--- config.mk ---
export PLATFORM = asap7
export DESIGN_NAME = cdb_arbiter
export DESIGN_NICKNAME = d
export VERILOG_FILES = /design/src/rtl/rv32im_types.sv /design/src/rtl/rr_arbiter.sv /design/src/rtl/cdb_arbiter.sv
export SDC_FILE = /design/constraint.sdc
export NUM_CORES = 1
export LEC_CHECK = 0
export ABC_AREA = 1
export BUFFER_PORTS_ARGS = -buffer_cell BUFx2_ASAP7_75t_R
export CAP_MARGIN = 20
export CORE_UTILIZATION = 62
export CORNER = BC
export DETAILED_ROUTE_END_ITERATION = 7
export PLACE_DENSITY_LB_ADDON = 0.05
export RECOVER_POWER = 100
export SLEW_MARGIN = 0
export SYNTH_ARGS = -nofsm -noshare
export SYNTH_HDL_FRONTEND = slang
export SYNTH_SLANG_ARGS = --single-unit
export TNS_END_PERCENT = 10
--- constraint.sdc ---
# times in ps, capacitances in fF
create_clock -name clk -period 700 [get_ports clk]
set_input_delay 0 -clock clk [delete_from_list [all_inputs] [get_ports clk]]
set_output_delay 0 -clock clk [all_outputs]
set_load 5 [all_outputs]
--- src/rtl/rv32im_types.sv ---
// Shared result-bus types and functional-unit source indices for the RV32IM core.
package rv32im_types;

    localparam int unsigned CDB_ALU    = 32'd0;
    localparam int unsigned CDB_MULDIV = 32'd1;
    localparam int unsigned CDB_LSQ    = 32'd2;
    localparam int unsigned CDB_BR     = 32'd3;

    // Tag field sized for the deepest supported ROB (64 entries); narrower tags are zero-extended.
    localparam int unsigned CDB_TAG_W = 32'd6;

    typedef struct packed {
        logic                 valid;
        logic [CDB_TAG_W-1:0] tag;
        logic [31:0]          data;
    } cdb_pkt_t;

endpackage

--- src/rtl/rr_arbiter.sv ---
// Combinational round-robin arbiter: first asserted request at or after ptr wins.
module rr_arbiter #(
    parameter int NUM_REQ = 4,
    parameter int IDX_W   = (NUM_REQ > 1) ? $clog2(NUM_REQ) : 1
) (
    input  logic [NUM_REQ-1:0] req,
    input  logic [IDX_W-1:0]   ptr,
    output logic [NUM_REQ-1:0] grant,
    output logic [IDX_W-1:0]   grant_idx,
    output logic               grant_valid
);

    logic [IDX_W-1:0] pos_s;

    // Scan requesters starting at ptr, wrapping modulo NUM_REQ.
    always_comb begin
        grant       = '0;
        grant_idx   = '0;
        grant_valid = 1'b0;
        pos_s       = '0;
        for (int k = 0; k < NUM_REQ; k++) begin
            pos_s = IDX_W'((int'(ptr) + k) % NUM_REQ);
            if (!grant_valid && req[pos_s]) begin
                grant[pos_s] = 1'b1;
                grant_idx    = pos_s;
                grant_valid  = 1'b1;
            end else begin
                grant_valid = grant_valid;
            end
        end
    end

endmodule

--- src/rtl/cdb_arbiter.sv ---
// Common data bus arbiter: one holding register per functional unit, one broadcast per cycle.
// Define CDB_ARB_BRANCH_PRIO_EN to give the branch unit (NUM_REQ-1) fixed priority.
module cdb_arbiter
    import rv32im_types::*;
#(
    parameter  int NUM_REQ   = 4,
    parameter  int ROB_DEPTH = 8,
    localparam int TAG_W     = $clog2(ROB_DEPTH),
    localparam int SRC_W     = (NUM_REQ > 1) ? $clog2(NUM_REQ) : 1
) (
    input  logic               clk,
    input  logic               rst,
    input  logic               flush,
    input  logic [NUM_REQ-1:0] req_valid,
    input  logic [TAG_W-1:0]   req_tag  [NUM_REQ],
    input  logic [31:0]        req_data [NUM_REQ],
    output logic [NUM_REQ-1:0] req_ready,
    output logic               cdb_valid,
    output logic [TAG_W-1:0]   cdb_tag,
    output logic [31:0]        cdb_data,
    output logic [SRC_W-1:0]   cdb_src
);

    cdb_pkt_t           hold_q [NUM_REQ];
    cdb_pkt_t           hold_d [NUM_REQ];
    logic [SRC_W-1:0]   rr_ptr_q, rr_ptr_d;
    logic [NUM_REQ-1:0] pend_s, arb_grant_s, grant_s;
    logic [SRC_W-1:0]   arb_idx_s, grant_idx_s;
    logic               arb_valid_s, grant_valid_s, prio_s;
    cdb_pkt_t           bcast_s;

    // Pending vector for the round-robin search.
    always_comb begin
        pend_s = '0;
        for (int i = 0; i < NUM_REQ; i++) begin
            pend_s[i] = hold_q[i].valid;
        end
    end

    rr_arbiter #(.NUM_REQ(NUM_REQ), .IDX_W(SRC_W)) u_rr (
        .req         (pend_s),
        .ptr         (rr_ptr_q),
        .grant       (arb_grant_s),
        .grant_idx   (arb_idx_s),
        .grant_valid (arb_valid_s)
    );

    // Final grant: flush suppresses everything; branch may pre-empt round-robin.
    always_comb begin
        grant_s       = '0;
        grant_idx_s   = '0;
        grant_valid_s = 1'b0;
        prio_s        = 1'b0;
        if (flush) begin
            grant_valid_s = 1'b0;
        end
`ifdef CDB_ARB_BRANCH_PRIO_EN
        else if (pend_s[NUM_REQ-1]) begin
            grant_s[NUM_REQ-1] = 1'b1;
            grant_idx_s        = SRC_W'(NUM_REQ - 1);
            grant_valid_s      = 1'b1;
            prio_s             = 1'b1;
        end
`endif
        else begin
            grant_s       = arb_grant_s;
            grant_idx_s   = arb_idx_s;
            grant_valid_s = arb_valid_s;
        end
    end

    // A granted register drains this cycle, so it can take a new offer at the same edge.
    assign req_ready = {NUM_REQ{!flush}} & (~pend_s | grant_s);

    // Holding-register and pointer next state.
    always_comb begin
        for (int i = 0; i < NUM_REQ; i++) begin
            hold_d[i] = hold_q[i];
            if (flush) begin
                hold_d[i].valid = 1'b0;
            end else if (req_valid[i] && req_ready[i]) begin
                hold_d[i] = '{valid: 1'b1, tag: CDB_TAG_W'(req_tag[i]), data: req_data[i]};
            end else if (grant_s[i]) begin
                hold_d[i].valid = 1'b0;
            end else begin
                hold_d[i] = hold_q[i];
            end
        end
        if (grant_valid_s && !prio_s) begin
            rr_ptr_d = (grant_idx_s == SRC_W'(NUM_REQ - 1)) ? '0 : grant_idx_s + SRC_W'(1);
        end else begin
            rr_ptr_d = rr_ptr_q;
        end
    end

    // State registers; reset wins over flush and discards held results.
    always_ff @(posedge clk) begin
        if (rst) begin
            for (int i = 0; i < NUM_REQ; i++) begin
                hold_q[i] <= '0;
            end
            rr_ptr_q <= '0;
        end else begin
            for (int i = 0; i < NUM_REQ; i++) begin
                hold_q[i] <= hold_d[i];
            end
            rr_ptr_q <= rr_ptr_d;
        end
    end

    // Broadcast mux; all fields read zero when nothing is granted.
    always_comb begin
        if (grant_valid_s) begin
            bcast_s = hold_q[grant_idx_s];
        end else begin
            bcast_s = '0;
        end
    end

    assign cdb_valid = bcast_s.valid;
    assign cdb_tag   = TAG_W'(bcast_s.tag);
    assign cdb_data  = bcast_s.data;
    assign cdb_src   = grant_valid_s ? grant_idx_s : '0;

endmodule

# After elaboration in Yosys (flattened, before gate mapping)

Memory sizes are Yosys's and may differ from the RTL's.
Index checks and enable logic that the tools add are counted.

Memory bits (writable): 156
Input bits: 147
Memories kept: 1
Logic and storage cells: 97
Flip-flop bits (word level): 2

Bitwise gates (word level): 10
Mux-type cells: 57
Order comparisons: 8
Eq/ne operators: 1
Add/sub/neg operators: 4
Reduce and logical (&&, ||, !) cells: 15

Memory list:

| memory | depth | bits a word | read ports | clocked after Yosys merged registers in | write ports | line              | text |
|---|---|---|---|---|---|---|---|
| hold_q | 4     | 39          | 5          | 0                                       | 4           | cdb_arbiter.sv:24 | `cdb_pkt_t hold_q [NUM_REQ];` |

Operators with widths:

| operator              | number |
|---|---|
| $mux W39              | 9 |
| $mux W38              | 4 |
| $mux W1               | 24 |
| $mux W4               | 5 |
| $or A4 B4 Y4          | 4 |
| $mux W2               | 7 |
| $lt A2 B3 Y1 const B  | 4 |
| $logic_and A1 B1 Y1   | 11 |
| $bmux W1 S2           | 4 |
| $demux W1 S2          | 4 |
| $ge A2 B1 Y1 const B  | 4 |
| $add A2 B1 Y2 const B | 2 |
| $add A2 B2 Y2 const B | 2 |
| $and A4 B4 Y4         | 1 |
| $logic_not A1 Y1      | 4 |
| $not A4 Y4            | 1 |
| $or A1 B1 Y1          | 4 |
| $eq A2 B2 Y1 const B  | 1 |

# Logic depth before layout (Yosys ltp)

Gate-level depths: netlist of the first run.
An unclocked memory read counts as a cell.

Depth after elaboration: 20
Mapped depth: 15
Gate-level depth less buffers: 12

# Modules after synthesis

From an unflattened synthesis of the first run, not the netlist that was laid out.

Cell total of the unflattened synthesis: 1225
Area total of the unflattened synthesis: 157.435 um^2

Modules (own cells, without submodules):

| module      | area an instance (um^2) | cells an instance | times used | sequential area each (um^2) |
|---|---|---|---|---|
| cdb_arbiter | 148.803                 | 1148              | 1          | 42.574 |
| rr_arbiter  | 8.631                   | 77                | 1          | 0.000 |

# Worst setup path after synthesis of the first run

Ideal clock, no wire load.

Kind: register to register
From: reg rr_ptr_q[0]
To: mem hold_q[1][0] (netlist name)
Path slack: 412.4 ps
Clock period less this slack: 287.6 ps
Library setup time: 15.3 ps
Required time: 684.7 ps
Stages on the path, launching flop included: 14
Arrival time: 272.3 ps
Path buffers: 2
Cell sequence: DFFHQNx1 BUFx6f INVx3 NAND2x1 NAND2x1 OAI21x1 INVx1 NAND3x1 NAND2x1 OAI21x1 NAND2x1 BUFx2 AND2x2 NOR2x1

RTL lines:

| element                  | line               | text |
|---|---|---|
| start: declaration       | cdb_arbiter.sv:26  | `logic [SRC_W-1:0] rr_ptr_q, rr_ptr_d;` |
| start signal: assignment | cdb_arbiter.sv:107 | `rr_ptr_q <= rr_ptr_d;` |
| end: declaration         | cdb_arbiter.sv:24  |  |

# Worst setup path in the final report of the first run

From: reg rr_ptr_q[0]
To: out req_ready[2]

Longest elaborated chain between the ends: 15
Elaborated cells on any way between the ends: 50
Those cells by class: add/sub: 3; order compare: 8; mux: 24; bitwise: 5; reduce/logical: 10

RTL lines:

| element                                                               | line              | text |
|---|---|---|
| parallel branches: the longest is 11 deep, another holds $lt A2 B3 Y1 | n/a               |  |
| $mux W4 (*)                                                           | rr_arbiter.sv:23  | `if (!grant_valid && req[pos_s]) begin` |
| $mux W4 (*)                                                           | cdb_arbiter.sv:54 | `if (flush) begin` |
| $or A4 B4 Y4 (*)                                                      | cdb_arbiter.sv:73 | `assign req_ready = {NUM_REQ{!flush}} & (~pend_s \| grant_s);` |
| $and A4 B4 Y4 (*)                                                     | cdb_arbiter.sv:73 |  |
| end: declaration                                                      | cdb_arbiter.sv:17 | `output logic [NUM_REQ-1:0] req_ready,` |

Mark *: on every way between the ends. The select of a mux whose other input is x is not followed.

==> summary.md, run 1 <==
| Metric | Value |
|---|---|
| Status | `complete, but fails checks` |
| Violated checks | `negative hold slack` |
| Residual DRC count | `0` |
| Max-slew headroom | `22.0%` |
| Vias | `about 14k` |
| Clock buffer depth | `2` |
| TritonCTS clock tree | `built` |
| R2r startpoint | `rr_ptr_q[0]` |
| Max-cap violations | `0` |
| Num CTS Buffers | `17` |
| HPWL after DPL | `approximately 2000 um` |
| Post-synthesis net count | `~1.2k` |
| DR WL/cell | `around 2.3 um` |
| Die area | `~280 um^2` |
| Largest net degree at the start of global routing | `roughly 60` |
| Avg Vias per Cell | `between 7 and 8` |
| Synth Area per Inst | `between 0.1 and 0.15 um^2` |
| Worst reg-to-reg path cell count | `13` |
| M2 Wirelength | `1350 um` |
| Critical Path Start | `rr_ptr_q[0]` |
| Power Dens Cells | `approximately 9000 nW/um^2` |
| Crit start category | `flip-flop` |
| Crit Path Max Fanout | `55` |
| Top cell type's share of synthesized area | `approximately a third` |
| R2r setup slk | `around 130 ps` |
| Yosys warns | `1` |
| WHS Path Cells | `7` |
| Synth area leader | `DFFHQNx1` |
| Initial Utilization | `approximately 64%` |
| VDD IR-drop max | `about 0.004 V` |
| Final nets | `1965` |
| Synth Register Bits | `between 100 and 150` |
| Synth area leaders | `DFFHQNx1 (32%), OAI21x1 (17%), AOI21x1 (13%)` |
| Fmax | `1740 MHz` |
| Cell Count, Final, Fillers Out | `1935` |
| Final setup fails | `0` |
| DP Cell Count | `about 1.3k` |
| Period utilization | `about four fifths` |
| Chip Width | `between 15 and 20 um` |
| Req. time, crit path | `around 700 ps` |
| # rows | `53` |
| Area grow syn2layout | `45.8%` |
| Critical Path End | `req_ready[2]` |
| M3 WL | `~2300 um` |
| Clock skew | `approximately 3.8 ps` |
| CTS clk-pin slew, worst paths | `~13 ps` |
| Most frequent cells in the layout | `BUFx2 (787), OAI21x1 (191), NAND2x1 (164)` |
| Worst Max-Slew Pin Slew | `249 ps` |
| DRT antenna net count | `0` |
| Final hold viol count | `1` |
| CTS sink count | `between 100 and 150` |
| Final max-slew violation count | `0` |
| Hold crit path type | `in -> reg` |
| Iter 0 DRT Violations | `262` |
| Clk Tree Root Cell | `BUFx4` |
| Cts repair resizes | `0` |
| Worst skew pair latency | `~63 ps` |
| Commonest non-fill, non-tap cell in the layout | `BUFx2` |
| Global Route Usage Sum | `14.4%` |
| Post-Syn Instances | `1086` |
| Routability cong. | `0.577` |
| Drt total wl | `approximately 4500 um` |
| CP arrival | `around 570 ps` |
| GRT Residual Overflow | `0` |
| Post-synthesis sequential area ratio | `a little under a third` |
| Post-Syn Area | `around 130 um^2` |
| Final core utilization | `approximately 93%` |
| RSZ-0062 raised after global routing | `false` |
| IO buf count | `188` |
| Share of cells above drive strength 1 | `between 50 and 60%` |
| FILL cells | `512` |
| Tmin final | `574 ps` |
| Antenna cells | `0` |
| M4 WL post-DR | `around 620 um` |
| TNS Setup | `0 ps` |
| First-pass GRT wire length | `5170 um` |
| Crit end category | `primary output` |
| Yosys cell types | `24` |
| Crit path kind | `reg -> out` |
| DIE HEIGHT | `approximately 17 um` |
| Leakage | `125 nW` |
| Reg-to-Reg End | `hold_q[1][31]` |
| DR pass1 iterations | `4` |
| Core area | `209 um^2` |
| Worst hold slack | `-0.621 ps` |
| Htree depth | `4` |
| I/O pin count | `189` |
| Vias in the first global route | `roughly 10k` |
## per-layer routing
metal  vias up  part of all wire, %  track usage, %
M1        4980                    -               -
M2        7151                   30            33.9
M3        1352                   52            27.7
M4         204                   14            4.12
M5           2                  4.2            4.47
M6           0                0.045               0
M7           -                    0               0
## cell type report
| class | instances | area (um^2) | share of cell area [%] |
|---|---|---|---|
| inverter | 131 | 5.77 | 2.98 |
| tap | 106 | 3.09 | 1.59 |
| sequential | 146 | 42.6 | 21.9 |
| timing repair buffer | 797 | 58.7 | 30.2 |
| multi-input combinational | 725 | 78.1 | 40.2 |
| clock inverter | 4 | 0.321 | 0.165 |
| clock buffer | 26 | 5.50 | 2.83 |
## kinds of logic (layout without fill, tap and decap cells)
family	after synthesis	after routing	share of synthesized area (%)
AO/OA/AOI/OAI	420	420	36.0
XOR/XNOR	2	2	0.252
buffers and inverters	215	958	9.39
flip-flops	146	146	32.0
AND/OR/NAND/NOR	303	303	22.4
## worst max-delay path, cell delays in order (launching register included)
cell and delay (ps):
DFFHQNx1 92, XOR2x1 34, INVx1 29, NAND2x2 20, AOI21x1 22, AND2x2 27, NOR2x1 12, NOR2x2 59
OAI21x1 31, BUFx2 79, BUFx2 40
## Yosys cell counts (all sizes together)
| master | instances |
|---|---|
| AND2 | 40 |
| AND3 | 1 |
| AO21 | 1 |
| AOI21 | 152 |
| BUF | 84 |
| DFFHQN | 146 |
| INV | 131 |
| NAND2 | 166 |
| NAND3 | 42 |
| NOR2 | 53 |
| NOR3 | 1 |
| OA21 | 75 |
| OA211 | 1 |
| OAI21 | 191 |
| XNOR2 | 1 |
| XOR2 | 1 |
## flip-flops by register name (all words and copies together), names as in the netlist
register and count:
hold_q 144, rr_ptr_q 2
## metrics by stage
stage               instance area (um^2)  setup slack [ps]  power [mW]  hold slack (ps)
global placement                     145               208        1.19             16.6
global route                         194               116        1.72           -0.924
detailed placement                   145               201        1.20             16.8
CTS                                  171               179        1.59            -47.2
finish                               194               126        1.70           -0.621
floorplan                            133               412        1.09             3.33
## what timing repair did
item / 4_1_cts / 5_1_grt
hold buffers: 272 / 320
endpoints found under the hold margin: 146 / 108
setup buffers: 0 / 0
## report_power, final
group | switching, mW | internal, mW | leakage [nW]
clock network | 0.133 | 0.221 | 5.47
logic | 0.554 | 0.374 | 95.8
registers | 0.0308 | 0.384 | 23.8
total | 0.717 | 0.980 | 125
## worst min-delay path by stage
stage	start	endpoint	slack, ps
after floorplan	req_data[64]	hold_q[1][0]	3
after global placement	req_data[85]	hold_q[1][21]	17
after detailed placement	req_data[92]	hold_q[1][28]	17
after CTS	req_data[4]	hold_q[3][4]	-47
after global routing	req_data[85]	hold_q[1][21]	-0.9
final	req_data[9]	hold_q[3][9]	-0.6
Power figures use the tool's default switching activity.
==> inputs of run 2 (changes only) <==
--- a/config.mk
+++ b/config.mk
@@ -5,10 +5,10 @@
 export SDC_FILE = /design/constraint.sdc
 export NUM_CORES = 1
 export LEC_CHECK = 0
-export ABC_AREA = 1
+export ABC_AREA = 0
 export BUFFER_PORTS_ARGS = -buffer_cell BUFx2_ASAP7_75t_R
 export CAP_MARGIN = 20
-export CORE_UTILIZATION = 62
+export CORE_UTILIZATION = 51
 export CORNER = BC
 export DETAILED_ROUTE_END_ITERATION = 7
 export PLACE_DENSITY_LB_ADDON = 0.05
==> constraint.sdc (replaced) <==
# times in ps, capacitances in fF
create_clock -name clk -period 500 [get_ports clk]
set_input_delay 0 -clock clk [delete_from_list [all_inputs] [get_ports clk]]
set_output_delay 0 -clock clk [all_outputs]
set_load 5 [all_outputs]
==> run 2 against run 1 <==
Total power fell by 25%. Sequential power rose by 22%. Flip-flop and latch count did not move. Global-route usage fell by 1.7 points. The flow still finishes with violations (negative hold slack). Synthesized cell count fell by 24%.
==> summary.md, run 2 <==
| Metric | Value |
|---|---|
| Status | `complete, but fails checks` |
| Violated checks | `negative hold slack` |
| Cell Count, Final, Fillers Out | `1562 (-19%)` |
| HPWL after DPL | `2010 um (+0.96%)` |
| Largest net degree at the start of global routing | `73 (+20%)` |
| DIE HEIGHT | `17.3 um (+4.0%)` |
| Drt total wl | `3430 um (-24%)` |
| # rows | `56 (+5.7%)` |
| RSZ-0062 raised after global routing | `false` |
| Final setup fails | `0 (unchanged)` |
| Most frequent cells in the layout | `BUFx2 (675), DFFHQNx1 (146), NAND2x1 (107)` |
| M3 WL | `1740 um (-25%)` |
| Crit start category | `flip-flop` |
| TNS Setup | `0 ps (unchanged)` |
| Crit end category | `primary output` |
| Hold crit path type | `in -> reg` |
| CP delay by family, top | `compound AO/OA/AOI/OAI gates` |
| Post-Syn Instances | `824 (-24%)` |
| M4 WL post-DR | `322 um (-48%)` |
| Power Dens Cells | `7490 nW/um^2 (-14%)` |
| Crit Path Max Fanout | `37 (-33%)` |
| Synth area leader | `DFFHQNx1` |
| Antenna cells | `0 (unchanged)` |
| Area grow syn2layout | `42.2%` |
| DR pass1 iterations | `4 (unchanged)` |
| Max-slew headroom | `42.1% (+20 points)` |
| Sequence of cells on the critical path | `BUFx2 -> OAI21x1 -> AO21x1 -> AO221x2 -> AND2x4 -> AO32x1 -> BUFx2` |
| Biggest regs | `hold_q (144), rr_ptr_q (2)` |
| Initial Utilization | `51.7% (-12 points)` |
| Biggest register | `hold_q` |
| Postcts setup bufs | `0 (unchanged)` |
| Share of cells above drive strength 1 | `58.1% (+6.2 points)` |
| Synth Register Bits | `146 (unchanged)` |
| Post-synthesis net count | `971 (-21%)` |
| Most common cell in the synthesized netlist | `DFFHQNx1` |
| DR WL/cell | `2.20 um (-5.3%)` |
| M2 Wirelength | `1240 um (-7.9%)` |
| Main synth FF type | `DFFHQNx1` |
| Final nets | `1586 (-19%)` |
| FF/Latch Area | `42.6 um^2 (unchanged)` |
| Req. time, crit path | `500 ps (-200 ps)` |
| Worst Max-Slew Pin Slew | `185 ps (-64.1 ps)` |
| CTS clk-pin slew, worst paths | `12 ps (about the same)` |
| Core area | `231 um^2 (+11%)` |
| Clock skew | `3.97 ps (+0.126 ps)` |
| Global Route Usage Sum | `12.6% (-1.7 points)` |
| Synth area leaders | `DFFHQNx1 (36%), AOI221x1 (12%), NAND2x1 (7.8%)` |
| Number of flip-flops under the largest register name | `144 (unchanged)` |
| Top cell types by occurrence after synthesis | `DFFHQNx1 (146), NAND2x1 (107), INVx1 (80), NOR2x1 (78), AOI221x1 (70)` |
| Worst hold slack | `-25.3 ps (-24.7 ps)` |
| Ys async rst share | `0% (unchanged)` |
| DRT antenna net count | `0 (unchanged)` |
| Residual DRC count | `0 (unchanged)` |
| VDD IR-drop max | `0.00278 V (-30%)` |
| Iter 0 DRT Violations | `222 (-15%)` |
| Crit-path max cell delay | `89 ps (-2 ps)` |
| Clock buffer depth | `2 (unchanged)` |
| TritonCTS clock tree | `built` |
| CTS sink count | `146 (unchanged)` |
| Htree depth | `4 (unchanged)` |
| Yosys cell types | `30 (+25%)` |
| Tmin final | `roughly 440 ps` |
| Post-synthesis sequential area ratio | `35.6% (+3.6 points)` |
| Top cell type's share of synthesized area | `35.6% (+3.6 points)` |
| Num CTS Buffers | `17 (unchanged)` |
| Fmax | `2270 MHz` |
| Crit-path slowest cell | `AO221x2` |
| Routability cong. | `0.562 (-2.7%)` |
| Die area | `300 um^2 (+8.1%)` |
| Final hold viol count | `14 (+13)` |
| Worst skew pair latency | `62 ps (about the same)` |
| Crit path top cell by count | `BUFx2` |
| Multi-input logic area | `65.1 um^2 (-17%)` |
| Leakage | `93.5 nW (-25%)` |
| Yosys warns | `1 (unchanged)` |
| Period utilization | `approximately 88%` |
| Post-Syn Area | `120 um^2 (-10%)` |
| CP arrival | `441 ps (-133 ps)` |
| Vias in the first global route | `9418 (-10%)` |
| Final max-slew violation count | `0 (unchanged)` |
| Avg Vias per Cell | `6.97 (-1.5%)` |
| IO buf count | `188 (unchanged)` |
| Clk Tree Root Cell | `BUFx4` |
| DP Cell Count | `1052 (-20%)` |
| I/O pin count | `189 (unchanged)` |
| Synth Area per Inst | `0.145 um^2 (+18%)` |
| GRT Residual Overflow | `0 (unchanged)` |
| FILL cells | `1111 (+120%)` |
| Chip Width | `17.3 um (+4.0%)` |
| Crit path kind | `reg -> out` |
| First-pass GRT wire length | `4860 um (-6.0%)` |
| Cts repair resizes | `0 (unchanged)` |
| Commonest non-fill, non-tap cell in the layout | `BUFx2` |
| Buffers & Inverters on Critical Path | `2 (-1)` |
| Vias | `10.9k (-21%)` |
| Max-cap violations | `0 (unchanged)` |
==> run 2: cell count changes in the layout (fill, tap and decap cells not counted), moves of 42 or more <==
cell / previous run / this run
INVx1: 129 / 80
NAND2x1: 164 / 107
NAND3x1: 42 / 0
BUFx2: 787 / 675
OA21x2: 75 / 5
AOI221x1: 0 / 70
OAI21x1: 191 / 2
AOI21x1: 152 / 37
==> run 2: worst paths after layout <==
kind,cells after the start,slack [ps],from,to
setup / recovery,7,59,hold_q[1][38],cdb_data[23]
hold / removal,3,-25,req_data[13],hold_q[3][13]
setup reg to reg,6,139,hold_q[1][38],hold_q[3][27]
hold reg to reg,1,42,hold_q[1][15],hold_q[1][15]
==> run 2: what timing repair did <==
item                                   4_1_cts  5_1_grt
endpoints found under the hold margin      144      104
setup endpoints to repair                    0        0
hold buffers                               219      261
==> run 2: routing by layer <==
metal	up-vias	part of all wire (%)	GRT usage, %
M1	4186	-	-
M7	-	0.087	0
M4	134	9.4	2.97
M5	2	3.5	3.53
M3	712	51	26.1
M2	5846	36	28.7
M6	2	0	0.313
==> run 2: cell families (layout without fill, tap and decap cells) <==
family                 after synthesis  in the layout  share of synthesized area, %
AOI/OAI and AO/OA                  279            279                          37.6
and+or+nand+nor                    229            229                          16.8
buffers and inverters              170            796                          9.94
DFF                                146            146                          35.6
==> run 2: report_power, final <==
part	internal (mW)	switching (mW)	total, mW
combinational	0.160	0.154	0.314
clock	0.272	0.181	0.453
sequential	0.478	0.0279	0.506
==> run 2: final cells by class <==
class / count / share of cell area [%]
well taps: 112 / 1.92
clock inverters: 6 / 0.292
clock buffers: 24 / 2.80
flip-flops and latches: 146 / 25.0
inverters: 84 / 2.22
repair buffers: 682 / 29.4
multi-input cells: 508 / 38.3
==> run 2: stage by stage <==
step                      hold WS [ps]  worst slack (ps)  power (mW)  utilization (%)  cell area, um^2
after floorplan                   5.59               301       0.693                -              120
after global placement            18.7               148       0.741             56.1              130
after detailed placement          18.7               140       0.743             56.2              130
after CTS                        -44.0              76.5        1.22             65.4              151
after global routing             -27.8              46.9        1.30             73.6              170
final                            -25.3              59.5        1.27             73.6              170
==> run 2: worst reg2reg max path, delay by kind of cell, from the launching register on <==
kind,cells,stage delay [ps]
buf+inv,2,99
flops,1,80
compound gates,4,178
==> inputs of run 3 (changes only) <==
--- a/config.mk
+++ b/config.mk
@@ -8,7 +8,7 @@
 export ABC_AREA = 0
 export BUFFER_PORTS_ARGS = -buffer_cell BUFx2_ASAP7_75t_R
 export CAP_MARGIN = 20
-export CORE_UTILIZATION = 51
+export CORE_UTILIZATION = 61
 export CORNER = BC
 export DETAILED_ROUTE_END_ITERATION = 7
 export PLACE_DENSITY_LB_ADDON = 0.05
==> constraint.sdc (replaced) <==
# times in ps, capacitances in fF
create_clock -name clk -period 532 [get_ports clk]
set_input_delay 0 -clock clk [delete_from_list [all_inputs] [get_ports clk]]
set_output_delay 0 -clock clk [all_outputs]
set_load 5 [all_outputs]
==> run 3 against run 2 <==
The flow finishes with violations (negative hold slack, max-capacitance violations, max-slew violations). Sequential share of layout area about the same. Final area grew 0.12%. Wire length increased by 8.3%. Final cell count down 1.2%. Count of clock-buffer cells in the layout rose by 1. Worst setup slack worse by 23 ps. Via count grew 5.2%. Global-route usage is 2.1 points higher. Sequential power decreased by 5.9%. Non-clock buffer count is 9 lower. Clock skew rose by 0.96 ps. Critical path depth unchanged. Critical endpoint is now cdb_tag[0].
==> summary.md, run 3 (synthesized netlist as in run 2, its figures left out) <==
| Metric | Value |
|---|---|
| Number of flip-flops under the largest register name | `144 (unchanged)` |
| Buffers & Inverters on Critical Path | `3 (+1)` |
| Core area | `192 um^2 (-17%)` |
| Residual DRC count | `0 (unchanged)` |
| Worst Max-Slew Pin Slew | `361 ps (+175 ps)` |
| Avg Vias per Cell | `7.42 (+6.5%)` |
| # rows | `51 (-8.9%)` |
| CTS clk-pin slew, worst paths | `14 ps (about the same)` |
| CTS sink count | `146 (unchanged)` |
| Biggest register | `hold_q` |
| HPWL after DPL | `1870 um (-7.0%)` |
| Setup WS pre-CTS | `163 ps (+23.2 ps)` |
| DR WL/cell | `2.41 um (+9.6%)` |
| Req. time, crit path | `532 ps (+32 ps)` |
| Top Metal Used | `M7` |
| Sequence of cells on the critical path | `BUFx2 -> OA31x2 -> AO221x2 -> INVx5 -> NAND2x1 -> AO32x1 -> BUFx2` |
| Violated checks | `negative hold slack, max-capacitance violations, max-slew violations` |
| Crit start category | `flip-flop` |
| Initial Utilization | `62.3% (+11 points)` |
| Area grow syn2layout | `42.4%` |
| Hold crit path type | `in -> reg` |
| Final max-slew violation count | `38 (+38)` |
| Biggest regs | `hold_q (144), rr_ptr_q (2)` |
| Combinational power share | `23.7% (-1.0 points)` |
| Clock buffer depth | `2 (unchanged)` |
| Drt total wl | `3720 um (+8.3%)` |
| Largest net degree at the start of global routing | `108 (+48%)` |
| Vias | `11.5k (+5.2%)` |
| RSZ-0062 raised after global routing | `false` |
| CP delay by family, top | `buffers and inverters` |
| Routability cong. | `0.581 (+3.4%)` |
| Crit-path slowest cell | `INVx5` |
| CP arrival | `495 ps (+55 ps)` |
| Status | `complete, but fails checks` |
| Iter 0 DRT Violations | `329 (+48%)` |
| Leakage | `94.2 nW (+0.71%)` |
| Num CTS Buffers | `17 (unchanged)` |
| TritonCTS clock tree | `built` |
| Clock Power Share | `39.7% (+4.1 points)` |
| Chip Width | `16 um (-7.6%)` |
| Period utilization | `approximately 93%` |
| DR pass1 iterations | `4 (unchanged)` |
| M3 WL | `1960 um (+13%)` |
| Final nets | `1577 (-0.57%)` |
| Fmax | `2020 MHz` |
| Cell internal pwr | `940 uW (+3.3%)` |
| GRT Residual Overflow | `0 (unchanged)` |
| Seq pwr share | `36.7% (-3.0 points)` |
| Worst skew pair latency | `63 ps (about the same)` |
| Max-cap violations | `1 (+1)` |
| DRT antenna net count | `0 (unchanged)` |
| I/O pin count | `189 (unchanged)` |
| VDD IR-drop max | `0.00410 V (+48%)` |
| Crit path top cell by count | `BUFx2` |
| M2 Wirelength | `1110 um (-11%)` |
| Final hold viol count | `26 (+12)` |
| Clock skew | `4.93 ps (+0.961 ps)` |
| Cts repair resizes | `0 (unchanged)` |
| Clk Tree Root Cell | `BUFx4` |
| TNS Setup | `0 ps (unchanged)` |
| DIE HEIGHT | `16 um (-7.6%)` |
| First-pass GRT wire length | `4880 um (+0.49%)` |
| FILL cells | `627 (-44%)` |
| IO buf count | `188 (unchanged)` |
| Vias in the first global route | `9449 (+0.33%)` |
| Crit-path max cell delay | `83 ps (-7 ps)` |
| Htree depth | `4 (unchanged)` |
| Antenna cells | `0 (unchanged)` |
| Global Route Usage Sum | `14.8% (+2.1 points)` |
| Tmin final | `495 ps` |
| Worst hold slack | `-25.5 ps (-0.149 ps)` |
| Commonest non-fill, non-tap cell in the layout | `BUFx2` |
| Setup ws final | `36.9 ps (-22.6 ps)` |
| Switching Share | `27.5% (-1.0 points)` |
| Crit Path Max Fanout | `71 (+92%)` |
| Final setup fails | `0 (unchanged)` |
| Max-slew headroom | `-12.7% (-55 points)` |
| Power Dens Cells | `7620 nW/um^2 (+1.7%)` |
| M4 WL post-DR | `465 um (+44%)` |
| Crit path kind | `reg -> out` |
| Crit end category | `primary output` |
| Share of cells above drive strength 1 | `57.9% (-0.23 points)` |
| Most frequent cells in the layout | `BUFx2 (667), DFFHQNx1 (146), NAND2x1 (107)` |
| Net switching power | `357 uW (-1.8%)` |
| Die area | `256 um^2 (-15%)` |
-- run 3: area by class of cell --
type / count / area (um^2) / share of cell area (%)
timing repair buffer: 673 / 49.2 / 28.9
inverter: 84 / 3.79 / 2.23
tap: 102 / 2.97 / 1.75
clock inverter: 6 / 0.525 / 0.308
sequential: 146 / 42.6 / 25.0
multi-input combinational: 508 / 65.1 / 38.2
clock buffer: 25 / 6.05 / 3.55
-- run 3: per-layer routing --
metal	GRT usage, %	vias up
M1	-	4169
M2	32.2	5996
M3	31.2	1093
M4	3.60	187
M5	4.47	4
M6	0	2
M7	0	-
-- run 3: worst paths after layout --
check	cells after the start	slack [ps]	to	start
max	7	37	cdb_tag[0]	hold_q[1][38]
min	3	-25	hold_q[3][0]	req_data[0]
max reg2reg	6	114	rr_ptr_q[1]	hold_q[1][38]
min reg2reg	1	42	hold_q[1][7]	hold_q[1][7]
-- run 3: repair_timing --
action,in CTS,in global routing
endpoints found under the setup margin,0,0
hold endpoints to repair,145,93
hold buffers,215,258
setup buffers,0,0
-- run 3: power by group through the flow --
stage	clock [mW]	sequential, mW	combinational (mW)
floorplan	0	0.482	0.169
global placement	0	0.486	0.210
detailed placement	0	0.486	0.214
CTS	0.512	0.475	0.250
global route	0.524	0.477	0.314
finish	0.514	0.476	0.307
-- run 3: worst reg2reg max path, delay by kind of cell (launching register included) --
kind / cells / stage delay, ps
DFF: 1 / 36
AOI/OAI and AO/OA: 4 / 214
buffers and inverters: 2 / 161
-- run 3: per-stage QoR --
stage,cells,power (mW),cell area (um^2),hold WS [ps],utilization (%)
3_5_place_dp,1040,0.700,130,18.7,67.6
4_1_cts,1286,1.24,152,-43.7,79.2
2_1_floorplan,824,0.651,120,5.59,-
5_1_grt,1544,1.31,170,-27.6,88.7
6_report,1544,1.30,170,-25.5,88.7
3_3_place_gp,1038,0.697,129,18.2,67.3
